`src/rtl/delay_pkg.sv`:
```
// delay_pkg: shared constants and helpers for the programmable delay line
package delay_pkg;
  localparam int BYPASS_DELAY = 0;
  function automatic int dw_for(input int max_depth);
    return $clog2(max_depth + 1);
  endfunction
  function automatic int clamp_delay(input int value, input int lim);
    return value > lim ? lim : value;
  endfunction
endpackage

```
`src/rtl/delay_stage.sv`:
```
// delay_stage: one data+valid register with enable and synchronous valid clear
module delay_stage #(
  parameter int WIDTH = 8
) (
  input  logic             clk,
  input  logic             reset,
  input  logic             en,
  input  logic             clr,
  input  logic [WIDTH-1:0] d,
  input  logic             dv,
  output logic [WIDTH-1:0] q,
  output logic             qv
);
  always_ff @(posedge clk) begin
    if (!reset) begin
      q  <= '0;
      qv <= 1'b0;
    end else if (clr) begin
      qv <= 1'b0;
    end else if (en) begin
      q  <= d;
      qv <= dv;
    end
  end
endmodule

```
`src/rtl/delay_line.sv`:
```
// delay_line: run-time programmable delay of a data word and its valid bit
module delay_line import delay_pkg::*; #(
  parameter  int WIDTH         = 8,
  parameter  int MAX_DEPTH     = 16,
  parameter  int DEFAULT_DELAY = 1,
  localparam int DW            = dw_for(MAX_DEPTH)
) (
  input  logic             clk,
  input  logic             reset,
  input  logic             en,
  input  logic             flush,
  input  logic [WIDTH-1:0] d,
  input  logic             d_valid,
  input  logic [DW-1:0]    delay,
  output logic [WIDTH-1:0] q,
  output logic             q_valid,
  output logic             primed
);
  logic [DW-1:0]    delay_c, delay_r, fill_cnt;
  logic [WIDTH-1:0] s [0:MAX_DEPTH];
  logic             v [0:MAX_DEPTH];
  logic             clr, shift;
  always_comb begin
    delay_c = DW'(clamp_delay(int'(delay), MAX_DEPTH));
    clr     = flush | (delay_c != delay_r);
    shift   = en & ~clr;
  end
  // slot 0 is the live input so index 0 of the output mux is bypass
  assign s[0] = d;
  assign v[0] = d_valid;
  for (genvar k = 1; k <= MAX_DEPTH; k++) begin : g_stage
    delay_stage #(.WIDTH(WIDTH)) u_stage (
      .clk  (clk),
      .reset(reset),
      .en   (shift),
      .clr  (clr),
      .d    (s[k-1]),
      .dv   (v[k-1]),
      .q    (s[k]),
      .qv   (v[k])
    );
  end
  always_ff @(posedge clk) begin
    if (!reset) begin
      delay_r  <= DW'(DEFAULT_DELAY);
      fill_cnt <= '0;
    end else if (clr) begin
      fill_cnt <= '0;
      if (!flush) delay_r <= delay_c;
    end else if (en && fill_cnt != DW'(MAX_DEPTH)) begin
      fill_cnt <= fill_cnt + 1'b1;
    end
  end
  assign q       = s[delay_r];
  assign q_valid = v[delay_r];
  assign primed  = (delay_r == DW'(BYPASS_DELAY)) || (fill_cnt >= delay_r);
endmodule
```
`config.mk`:
```
export PLATFORM = asap7
export DESIGN_NAME = delay_line
export DESIGN_NICKNAME = d
export VERILOG_FILES = /design/src/rtl/delay_pkg.sv /design/src/rtl/delay_stage.sv /design/src/rtl/delay_line.sv
export SDC_FILE = /design/constraint.sdc
export NUM_CORES = 1
export LEC_CHECK = 0
export BUFFER_PORTS_ARGS = -buffer_cell BUFx2_ASAP7_75t_R
export CORE_MARGIN = 1
export CORE_UTILIZATION = 45
export CORNER = TC
export CTS_CLUSTER_SIZE = 14
export DETAILED_ROUTE_END_ITERATION = 8
export GPL_TIMING_DRIVEN = 1
export PLACE_DENSITY = 0.73
export SLEW_MARGIN = 20
export SYNTH_ARGS = -nofsm -noshare
export SYNTH_HDL_FRONTEND = slang
export SYNTH_SLANG_ARGS = --single-unit
export TNS_END_PERCENT = 50
```
`constraint.sdc`:
```
# times in ps, capacitances in fF
create_clock -name clk -period 360 [get_ports clk]
set_input_delay 72 -clock clk [delete_from_list [all_inputs] [get_ports clk]]
set_output_delay 72 -clock clk [all_outputs]
set_load 2 [all_outputs]
```
# Word level (Yosys, flattened, before mapping)
# Index checks and enable logic that the tools add are counted.
# classes
n_bitwise	6
n_reduce_logical	6
order_cmp	3
n_eq_ne	2
mux	7
n_addsub	1
# ops
op	n
$bmux W8 S5	1
$mux W8	2
$ge A6 B6 Y1 const B	1
$not A5 Y6	1
$add A5 B1 Y5 const B	1
$bmux W1 S5	1
$ge A5 B5 Y1	1
$gt A5 B5 Y1 const B	1
$logic_not A5 Y1	1
$mux W5	1
$ne A5 B5 Y1	1
$ne A5 B5 Y1 const B	1
$reduce_and A2 Y1	2
$not A1 Y1	3
$mux W1	2
$reduce_or A2 Y1	1
$and A1 B1 Y1	1
$logic_and A1 B1 Y1	1
$logic_or A1 B1 Y1	1
$or A1 B1 Y1	1
# totals
word_cells	59
register_bits	154
input_bits	18
output_inout_bits	10

# Longest topological paths before layout
# Gate-level depths: netlist (run 1).
# logic_depth
word_depth	7
depth_mapped	8
depth_no_buf	5

# By module
# A second synthesis (run 1) with hierarchy kept.
# unflattened
hier_cells	1016
area_unflattened_um2	123.318
# by_module_without_submodules
module	n_inst	seq_area_each_um2	cells_each	area_per_inst_um2
delay_stage	16	2.624	42	5.438
delay_line	1	2.916	344	36.304

# Least setup slack after synthesis (run 1)
# Ideal clock, no wire load.
# synth_path
path_type	flip-flop to output port
startpoint	reg delay_r[1]
endpoint	out q[0]
path_buffers	3
stages_incl_launch_ff	8
setup_slack_ps	21.8
arrival_ps	266.2
cell_sequence	DFFHQNx1 > BUFx2 > BUFx2 > BUFx2 > NAND2x1 > OA211x2 > OR3x1 > AO221x1
# synth_between
elab_chain_cells	4
# synth_rtl
item	line	rtl
start: declaration	delay_line.sv:19	logic [DW-1:0] delay_c, delay_r, fill_cnt;
start signal: assignment	delay_line.sv:45	delay_r <= DW'(DEFAULT_DELAY);
start signal: assignment	delay_line.sv:49	if (!flush) delay_r <= delay_c;
$not A5 Y6 (not written as such)	delay_line.sv:54	assign q = s[delay_r];
$bmux W8 S5	delay_line.sv:54	
$mux W8 (not written as such) (2 in series)	delay_line.sv:54	
end: declaration	delay_line.sv:15	output logic [WIDTH-1:0] q,
# Every way passes these cells. The select of a mux whose other input is x is not followed.

# Final worst setup path (run 1)
# layout_path
startpoint	reg delay_r[0]
endpoint	out q[5]
# The elaborated chain is that of the path after synthesis.

==> impl_metrics.tcl, run 1 <==
set metrics [dict create \
    area_growth_pct 10.74 \
    cts.sinks 154 \
    cp.arrival_ps 363 \
    maxSlewHeadroom 0.4422 \
    die_area_sq_um 323.2 \
    post_drt_via_cell_ratio 7.739 \
    avgSynthCellArea_sq_um 0.1238 \
    finalSetupViolCount 10 \
    grt_usage 0.08663 \
    cts_hold_buf 0 \
    yosys_warnings 1 \
    finClkSkew_ps 5.891 \
    start_util 0.4605 \
    yosys-top-cells-count "AO21x1 (173), OA211x2 (160), DFFHQNx1 (154)" \
    ant_nets 0 \
    pwr-share-seq 0.438 \
    hpwl_microns 1468 \
    r2r-end "g_stage[10].u_stage.qv" \
    p_clk_frac 0.435 \
    internal_power_w 0.0009079 \
    maxCapViolations 0 \
    p_switching_w 0.0002919 \
    hold_viol_final 0 \
    die_y_microns 17.98 \
    p_leak_nw 134.4 \
    cts_buffer_depth 2 \
    io_pins 28 \
    violations "negative setup slack" \
    critical_path_class "flop to output port" \
    synth_most_common_cell "AO21x1" \
    io_buffers 27 \
    gp_congestion 0.5806 \
    cts_tree "built" \
    switching_share 0.2433 \
    grt_pass1_wl_microns 3681 \
    async_flop_share 0 \
    antenna_cells 0 \
    cts_made_buffers 17 \
    insertion_delay_ps 86 \
    cp_max_fo 25 \
    fin_nets 959 \
    fmax_mhz 2301 \
    core_sq_um 249.5 \
    yosys.area.top_type_share 0.3909 \
    htree_levels 4 \
    period_minus_slack_ps 434.7 \
    vias 8281 \
    ff2ff_setup_slack_ps 12 \
    first_pass_iters 4 \
    grt_overflow_total 0 \
    place_ws_ps 1.600 \
    fin_crit_sh 1.207 \
    path_cells "BUFx12f -> AND2x2 -> AO21x1 -> AOI22x1 -> AND4x1 -> AO221x1 -> BUFx2" \
    critPathBufInv 2 \
    grt_max_degree 121 \
    cts_root_buf "BUFx4" \
    path_delay_family "flip-flops" \
    synthCells 928 \
    first_global_vias 7519 \
    synthTopCellsByArea "DFFHQNx1 (39%), OA211x2 (16%), AO21x1 (13%), INVx1 (5.6%), NAND2x1 (4.4%)" \
    irDropWorstVdd_mv 4.688 \
    status "complete, but fails checks" \
    yosys.area.top_type "DFFHQNx1" \
    reg2reg_from "delay_r[0]" \
    comb_power_share 0.127 \
    wl_per_cell_microns 2.190 \
    synth_seq_area_share 0.3909 \
    cp-startpoint "delay_r[0]" \
    fin_cells 1070 \
    drcViolationCount 0 \
    required_ps 288 \
    ys_ff_latch 154 \
    holdCritPathClass "primary input to flop" \
    maxSlewViolCount 0 \
    fp-row-count 58 \
    cpPeakStageDelay_ps 82 \
    cp.depth 7 \
    end_kind "output port" \
    crit_path_end "q[5]" \
    tightestPinTransition_ps 178.5 \
    yosysUniqueCellTypes 29 \
    ys.flop_type "DFFHQNx1" \
    drive_gt1_frac 0.3595 \
    wl_microns 2343 \
    synth_fp_nets 946 \
    synth_area_sq_um 114.9 \
    power.density_nw_per_um2 9431 \
    worst_setup_path_start_kind "flop" \
    cp_slowest_cell "DFFHQNx2" \
    dp.cells 1028 \
    first_iter_violations 284 \
    chipWidth_microns 17.98 \
    worst-r2r-cell-count 7 \
    rsz0062_at_grt "yes" \
    timing.final.ws_setup_ps -74.67 \
    cts.clk_slew.worst_paths_ps 15 \
]
-- per-layer routing --
layer / vias up / part of all wire / track usage / wire length [microns]
M4: 57 / 0.093 / 0.02913 / 217
M3: 426 / 0.48 / 0.1678 / 1135
M5: 2 / 0.021 / 0.01999 / 50
M2: 4522 / 0.40 / 0.2073 / 940
M6: 0 / 0 / 0 / 0
M7: - / 0 / 0 / 0
M1: 3274 / - / - / -
-- power by group through the flow --
stage,sequential (W),combinational [W],clock [W]
finish,0.000526,0.000152,0.000522
global route,0.000525,0.000159,0.000538
CTS,0.000526,0.000148,0.000520
detailed placement,0.000543,0.000143,0
global placement,0.000542,0.000143,0
floorplan,0.000541,0.000117,0
-- repair_timing --
item | in CTS | in global routing
setup buffers | 4 | 5
pin swaps | 3 | 4
endpoints found under the hold margin | 0 | 0
resized for setup | 18 | 11
setup endpoints to repair | 10 | 67
cloned | 0 | 1
-- worst register-to-register path: stages, from the launching register on --
cell and delay (ps):
DFFHQNx2 82, BUFx6f 33, OA211x2 41, AO221x2 40, BUFx3 32, BUFx3 29
NAND2x2 47, AOI221x1 34
-- cells by family after synthesis --
logic type	count (synthesis)	share of synthesized area
buffers and inverters	230	0.1114
and+or+nand+nor	142	0.1098
adders and majority gates	1	0.001142
xor gates and xnor gates	3	0.004315
DFF	154	0.3909
AOI/OAI and AO/OA	398	0.3825
-- flip-flops by register name, summed over array words and instances (netlist names) --
name,count
fill_cnt,5
delay_r,5
g_stage.u_stage.q,128
g_stage.u_stage.qv,16
-- cells in the final DEF (no fill, tap or decap), drive strengths merged, types with 10 or more instances in the layout --
master	instances
AO221	11
NAND2	59
OA211	160
OR2	10
BUF	103
AOI221	19
OA21	12
AND2	36
AO21	173
OR3	15
DFFHQN	154
INV	153
-- metrics by stage --
stage          TNS (ps)  total power, W  cell area [sq um]    util  hold slack, ps
6_report         -685.2        0.001200              127.2  0.5100           12.47
5_1_grt          -790.9        0.001222              127.2  0.5100           9.111
4_1_cts          -692.0        0.001194              125.9  0.5048           10.49
3_5_place_dp          0       0.0006857              118.9  0.4766           62.02
3_3_place_gp          0       0.0006853              118.9  0.4766           62.41
2_1_floorplan         0       0.0006577              114.9       -           58.84
-- final cells by class --
type / count / area, sq um
tap: 116 / 3.383
multi-input combinational: 544 / 57.55
fill: 1234 / 122.2
clock buffer: 27 / 5.424
clock inverter: 5 / 0.4374
inverter: 148 / 6.532
sequential: 154 / 44.95
timing repair buffer: 76 / 8.952
-- worst min path at each step --
stage	startpoint	to	slack, ps	cells past startpoint
6_report	en	g_stage[1].u_stage.qv	12	2
5_1_grt	en	g_stage[1].u_stage.qv	9	2
4_1_cts	en	g_stage[1].u_stage.qv	10	2
3_5_place_dp	g_stage[16].u_stage.qv	g_stage[16].u_stage.qv	62	1
3_3_place_gp	g_stage[16].u_stage.qv	g_stage[16].u_stage.qv	62	1
2_1_floorplan	g_stage[16].u_stage.qv	g_stage[16].u_stage.qv	59	1
No activity file was read; power rests on OpenSTA's default activity.
==> run 2: changes to the inputs <==
--- a/config.mk
+++ b/config.mk
@@ -13,6 +13,7 @@
 export DETAILED_ROUTE_END_ITERATION = 8
 export GPL_TIMING_DRIVEN = 1
 export PLACE_DENSITY = 0.73
+export SETUP_SLACK_MARGIN = 5.0
 export SLEW_MARGIN = 20
 export SYNTH_ARGS = -nofsm -noshare
 export SYNTH_HDL_FRONTEND = slang
==> run 2 against run 1 <==
The run still ends with negative setup slack unresolved; setup slack unchanged; first-iteration DRC count unchanged; hold slack stayed put; cell count unchanged; die area unchanged; flip-flop and latch count stayed put; critical path type unchanged; critical endpoint unchanged.
==> impl_metrics.tcl, run 2 (same netlist as run 1, synthesis figures left out) <==
set metrics [dict create \
    tightestPinTransition_ps 178.5 \
    cts_root_buf "BUFx4" \
    die_y_microns 17.98 \
    finalSetupViolCount 10 \
    wl_microns 2343 \
    area_growth_pct 10.76 \
    drcViolationCount 0 \
    cts_tree "built" \
    power.total_w 0.001200 \
    hold_viol_final 0 \
    fp-row-count 58 \
    end_kind "output port" \
    cts_hold_buf 0 \
    grt_pass1_wl_microns 3681 \
    fin_crit_sh 1.207 \
    critical_path_class "flop to output port" \
    period_minus_slack_ps 434.7 \
    final_common_cell "AO21x1" \
    timing.hold.ws_ps 12.47 \
    timing.final.ws_setup_ps -74.67 \
    worst-r2r-cell-count 8 \
    first_global_vias 7519 \
    first_pass_iters 4 \
    setup_tns_ps -685.2 \
    drive_gt1_frac 0.3595 \
    cts.sinks 154 \
    io_buffers 27 \
    maxSlewHeadroom 0.4422 \
    top_register "g_stage.u_stage.q" \
    status "complete, but fails checks" \
    grt_usage 0.08663 \
    rsz0062_at_grt "yes" \
    cp-startpoint "delay_r[0]" \
    gp_congestion 0.5806 \
    grt_overflow_total 0 \
    cts_made_buffers 17 \
    holdCritPathClass "primary input to flop" \
    vias 8282 \
    cp_max_fo 25 \
    chipWidth_microns 17.98 \
    cp.arrival_ps 363 \
    fmax_mhz 2301 \
    hpwl_microns 1468 \
    violations "negative setup slack" \
    finClkSkew_ps 5.891 \
    antenna_cells 0 \
    largest_reg_flops 128 \
    htree_levels 4 \
    io_pins 28 \
    ant_nets 0 \
    crit_path_end "q[5]" \
    die_area_sq_um 323.2 \
    grt_max_degree 121 \
    reg_top3 "g_stage.u_stage.q: 128 flops, g_stage.u_stage.qv: 16 flops" \
    insertion_delay_ps 86 \
    core_sq_um 249.5 \
    maxCapViolations 0 \
    wl_per_cell_microns 2.190 \
    cts_buffer_depth 2 \
    required_ps 288 \
    maxSlewViolCount 0 \
    place_ws_ps 1.600 \
    layout_common_cells "AO21x1 (173), OA211x2 (160), DFFHQNx1 (151)" \
    worst_setup_path_start_kind "flop" \
    start_util 0.4605 \
    post_drt_via_cell_ratio 7.740 \
    p_leak_nw 134.5 \
    reg2reg_from "delay_r[2]" \
    postLayoutCoreUtil 0.5101 \
    r2r-end "g_stage[1].u_stage.q[4]" \
    ff2ff_setup_slack_ps 15 \
    cts.clk_slew.worst_paths_ps 15 \
    fin_nets 959 \
    power.density_nw_per_um2 9430 \
    irDropWorstVdd_mv 4.688 \
    first_iter_violations 284 \
]
[run 2: changes by cell type in the layout (fill, tap and decap cells not counted)]
cell / previous run / this run
BUFx3: 34 / 33
BUFx4f: 1 / 2
[run 2: layout make-up]
class                           count  area (sq um)
Clock buffer                       27         5.424
Clock inverter                      5        0.4374
Fill cell                        1233         122.2
Inverter                          148         6.532
Multi-Input combinational cell    544         57.55
Sequential cell                   154         44.95
Tap cell                          116         3.383
Timing Repair Buffer               76         8.981
[run 2: what timing repair did]
action	CTS	global route
setup buffers	4	5
endpoints found under the setup margin	10	111
resized for setup	18	12
cloned	0	1
pin swaps	3	4
[run 2: worst min path at each step]
stage,slack [ps],to,depth (start not counted),startpoint
floorplan,59,g_stage[16].u_stage.qv,1,g_stage[16].u_stage.qv
global placement,62,g_stage[16].u_stage.qv,1,g_stage[16].u_stage.qv
detailed placement,62,g_stage[16].u_stage.qv,1,g_stage[16].u_stage.qv
CTS,10,g_stage[1].u_stage.qv,2,en
global route,9,g_stage[1].u_stage.qv,2,en
finish,12,g_stage[1].u_stage.qv,2,en
[run 2: stage by stage]
step	std cells	area, sq um
floorplan	928	114.9
global placement	1028	118.9
detailed placement	1028	118.9
CTS	1064	125.9
global route	1070	127.3
finish	1070	127.3
[run 2: metal layers]
layer | wire [microns] | vias up | track usage
M7 | 0 | - | 0
M6 | 0 | 0 | 0
M5 | 50 | 2 | 0.01999
M4 | 217 | 57 | 0.02913
M3 | 1134 | 426 | 0.1678
M2 | 940 | 4523 | 0.2073
M1 | - | 3274 | -
[run 2: critical path, stage by stage (launching register included)]
cell	delay (ps)
DFFHQNx2	82
BUFx12f	32
AND2x2	31
AO21x1	24
AOI22x1	14
AND4x1	35
AO221x1	25
BUFx2	23
[run 2: where the power goes]
group          internal (W)  switching [W]  total (W)
registers          0.000520     0.00000563   0.000526
logic             0.0000706      0.0000816   0.000152
clock network      0.000317       0.000205   0.000522
==> run 3: changes to the inputs <==
--- a/config.mk
+++ b/config.mk
@@ -5,16 +5,16 @@
 export SDC_FILE = /design/constraint.sdc
 export NUM_CORES = 1
 export LEC_CHECK = 0
-export BUFFER_PORTS_ARGS = -buffer_cell BUFx2_ASAP7_75t_R
 export CORE_MARGIN = 1
 export CORE_UTILIZATION = 45
 export CORNER = TC
 export CTS_CLUSTER_SIZE = 14
 export DETAILED_ROUTE_END_ITERATION = 8
+export DONT_BUFFER_PORTS = 1
 export GPL_TIMING_DRIVEN = 1
-export PLACE_DENSITY = 0.73
+export PLACE_DENSITY = 0.72
 export SETUP_SLACK_MARGIN = 5.0
-export SLEW_MARGIN = 20
+export SLEW_MARGIN = 25
 export SYNTH_ARGS = -nofsm -noshare
 export SYNTH_HDL_FRONTEND = slang
 export SYNTH_SLANG_ARGS = --single-unit
==> run 3 against run 2 <==
The run still ends with negative setup slack unresolved; global-route usage barely moved; combinational power fell by 9.9%; cell count fell by 1.3%; routed wire length rose by 0.55%.
==> impl_metrics.tcl, run 3 (same netlist as run 1, synthesis figures left out) <==
set metrics [dict create \
    cp_max_fo 9 \
    place_ws_ps 19.42 \
    grt-busiest-layer "M2" \
    hold_viol_final 0 \
    use_m2 0.2126 \
    violations "negative setup slack" \
    grt_max_degree 134 \
    grtUsagem3 0.1673 \
    cp.arrival_ps 345 \
    cts_buffer_depth 2 \
    area_growth_pct 9.442 \
    fmax_mhz 2398 \
    die_area_sq_um 323.2 \
    maxSlewHeadroom 0.5372 \
    top_register "g_stage.u_stage.q" \
    final_common_cell "AO21x1" \
    use_m4 0.02550 \
    power.total_w 0.001189 \
    io_buffers 0 \
    cts.clk_slew.worst_paths_ps 17 \
    first_pass_iters 4 \
    ant_nets 0 \
    first_iter_violations 320 \
    required_ps 288 \
    irDropWorstVdd_mv 5.577 \
    maxSlewViolCount 0 \
    holdCritPathClass "primary input to flop" \
    timing.hold.ws_ps 6.409 \
    period_minus_slack_ps 417.0 \
    cts_made_buffers 17 \
    htree_levels 4 \
    worst_setup_path_start_kind "flop" \
    power.density_nw_per_um2 9456 \
    reg_top3 "g_stage.u_stage.q: 128 flops, g_stage.u_stage.qv: 16 flops" \
    fp-row-count 58 \
    timing.final.ws_setup_ps -56.96 \
    finalSetupViolCount 10 \
    grt_pass1_wl_microns 3648 \
    layout_common_cells "AO21x1 (173), OA211x2 (160), DFFHQNx1 (152)" \
    p_leak_nw 132.1 \
    drcViolationCount 0 \
    antenna_cells 0 \
    largest_reg_flops 128 \
    gp_congestion 0.5572 \
    end_kind "output port" \
    cts_tree "built" \
    cts_root_buf "BUFx4" \
    tightestPinTransition_ps 148.1 \
    chipWidth_microns 17.98 \
    postLayoutCoreUtil 0.5040 \
    cts.sinks 154 \
    drive_gt1_frac 0.3468 \
    fin_crit_sh 1.158 \
    critical_path_class "flop to output port" \
    fin_nets 945 \
    maxCapViolations 0 \
    wl_microns 2356 \
    insertion_delay_ps 86 \
    start_util 0.4605 \
    rsz0062_at_grt "yes" \
    grt_usage 0.08673 \
    first_global_vias 7363 \
    grt_overflow_total 0 \
    status "complete, but fails checks" \
    vias 8424 \
    io_pins 28 \
    finClkSkew_ps 5.201 \
    post_drt_via_cell_ratio 7.977 \
    die_y_microns 17.98 \
    core_sq_um 249.5 \
    hpwl_microns 1446 \
    wl_per_cell_microns 2.231 \
]
run 3: worst max-delay path, cell delays in order, from the launching register on:
cell      delay [ps]
DFFHQNx2          70
BUFx12f           27
BUFx12f           22
NAND2x1            9
OA211x2           37
AO21x1            23
OR3x1             30
AO221x1           38
run 3: area by class of cell:
cell class	count	area, sq um
clock buffers	23	5.118
clock inverters	9	0.8311
fillers	1236	123.7
inverters	148	6.517
multi-input cells	544	57.61
flip-flops and latches	154	44.94
well taps	116	3.383
repair buffers	62	7.348
run 3: power breakdown:
| part | internal [W] | switching (W) | leakage, nW |
|---|---|---|---|
| Clock | 0.000312 | 0.000216 | 8.76 |
| Combinational | 0.0000626 | 0.0000741 | 89.5 |
| Sequential | 0.000520 | 0.00000491 | 33.9 |
| Total | 0.000894 | 0.000295 | 132 |
run 3: timing repair:
action,4_1_cts,5_1_grt
gates resized for setup,15,9
setup buffers,11,3
endpoints found under the setup margin,10,150
hold endpoints to repair,7,10
pin swaps,3,5
gates cloned,0,3
hold buffers,5,10
run 3: metrics by stage:
step	cells	area, sq um	TNS [ps]
6_report	1056	125.7	-533.3
3_5_place_dp	992	115.5	0
2_1_floorplan	928	114.9	0
3_3_place_gp	992	115.5	0
5_1_grt	1056	125.7	-633.7
4_1_cts	1040	124.0	-532.6
run 3: worst paths after layout:
kind	start	end	slack (ps)	depth (start not counted)
hold reg to reg	g_stage[1].u_stage.qv	g_stage[2].u_stage.qv	61	1
hold / removal	delay[1]	delay_r[1]	6	2
setup reg to reg	delay_r[2]	g_stage[16].u_stage.q[6]	9	9
setup / recovery	delay_r[1]	q[1]	-57	7
run 3: routing by layer:
layer | share of wire | wire length (microns)
M2 | 0.40 | 936
M5 | 0.018 | 42
M3 | 0.48 | 1139
M7 | 0 | 0
M4 | 0.10 | 237
M6 | 0 | 0
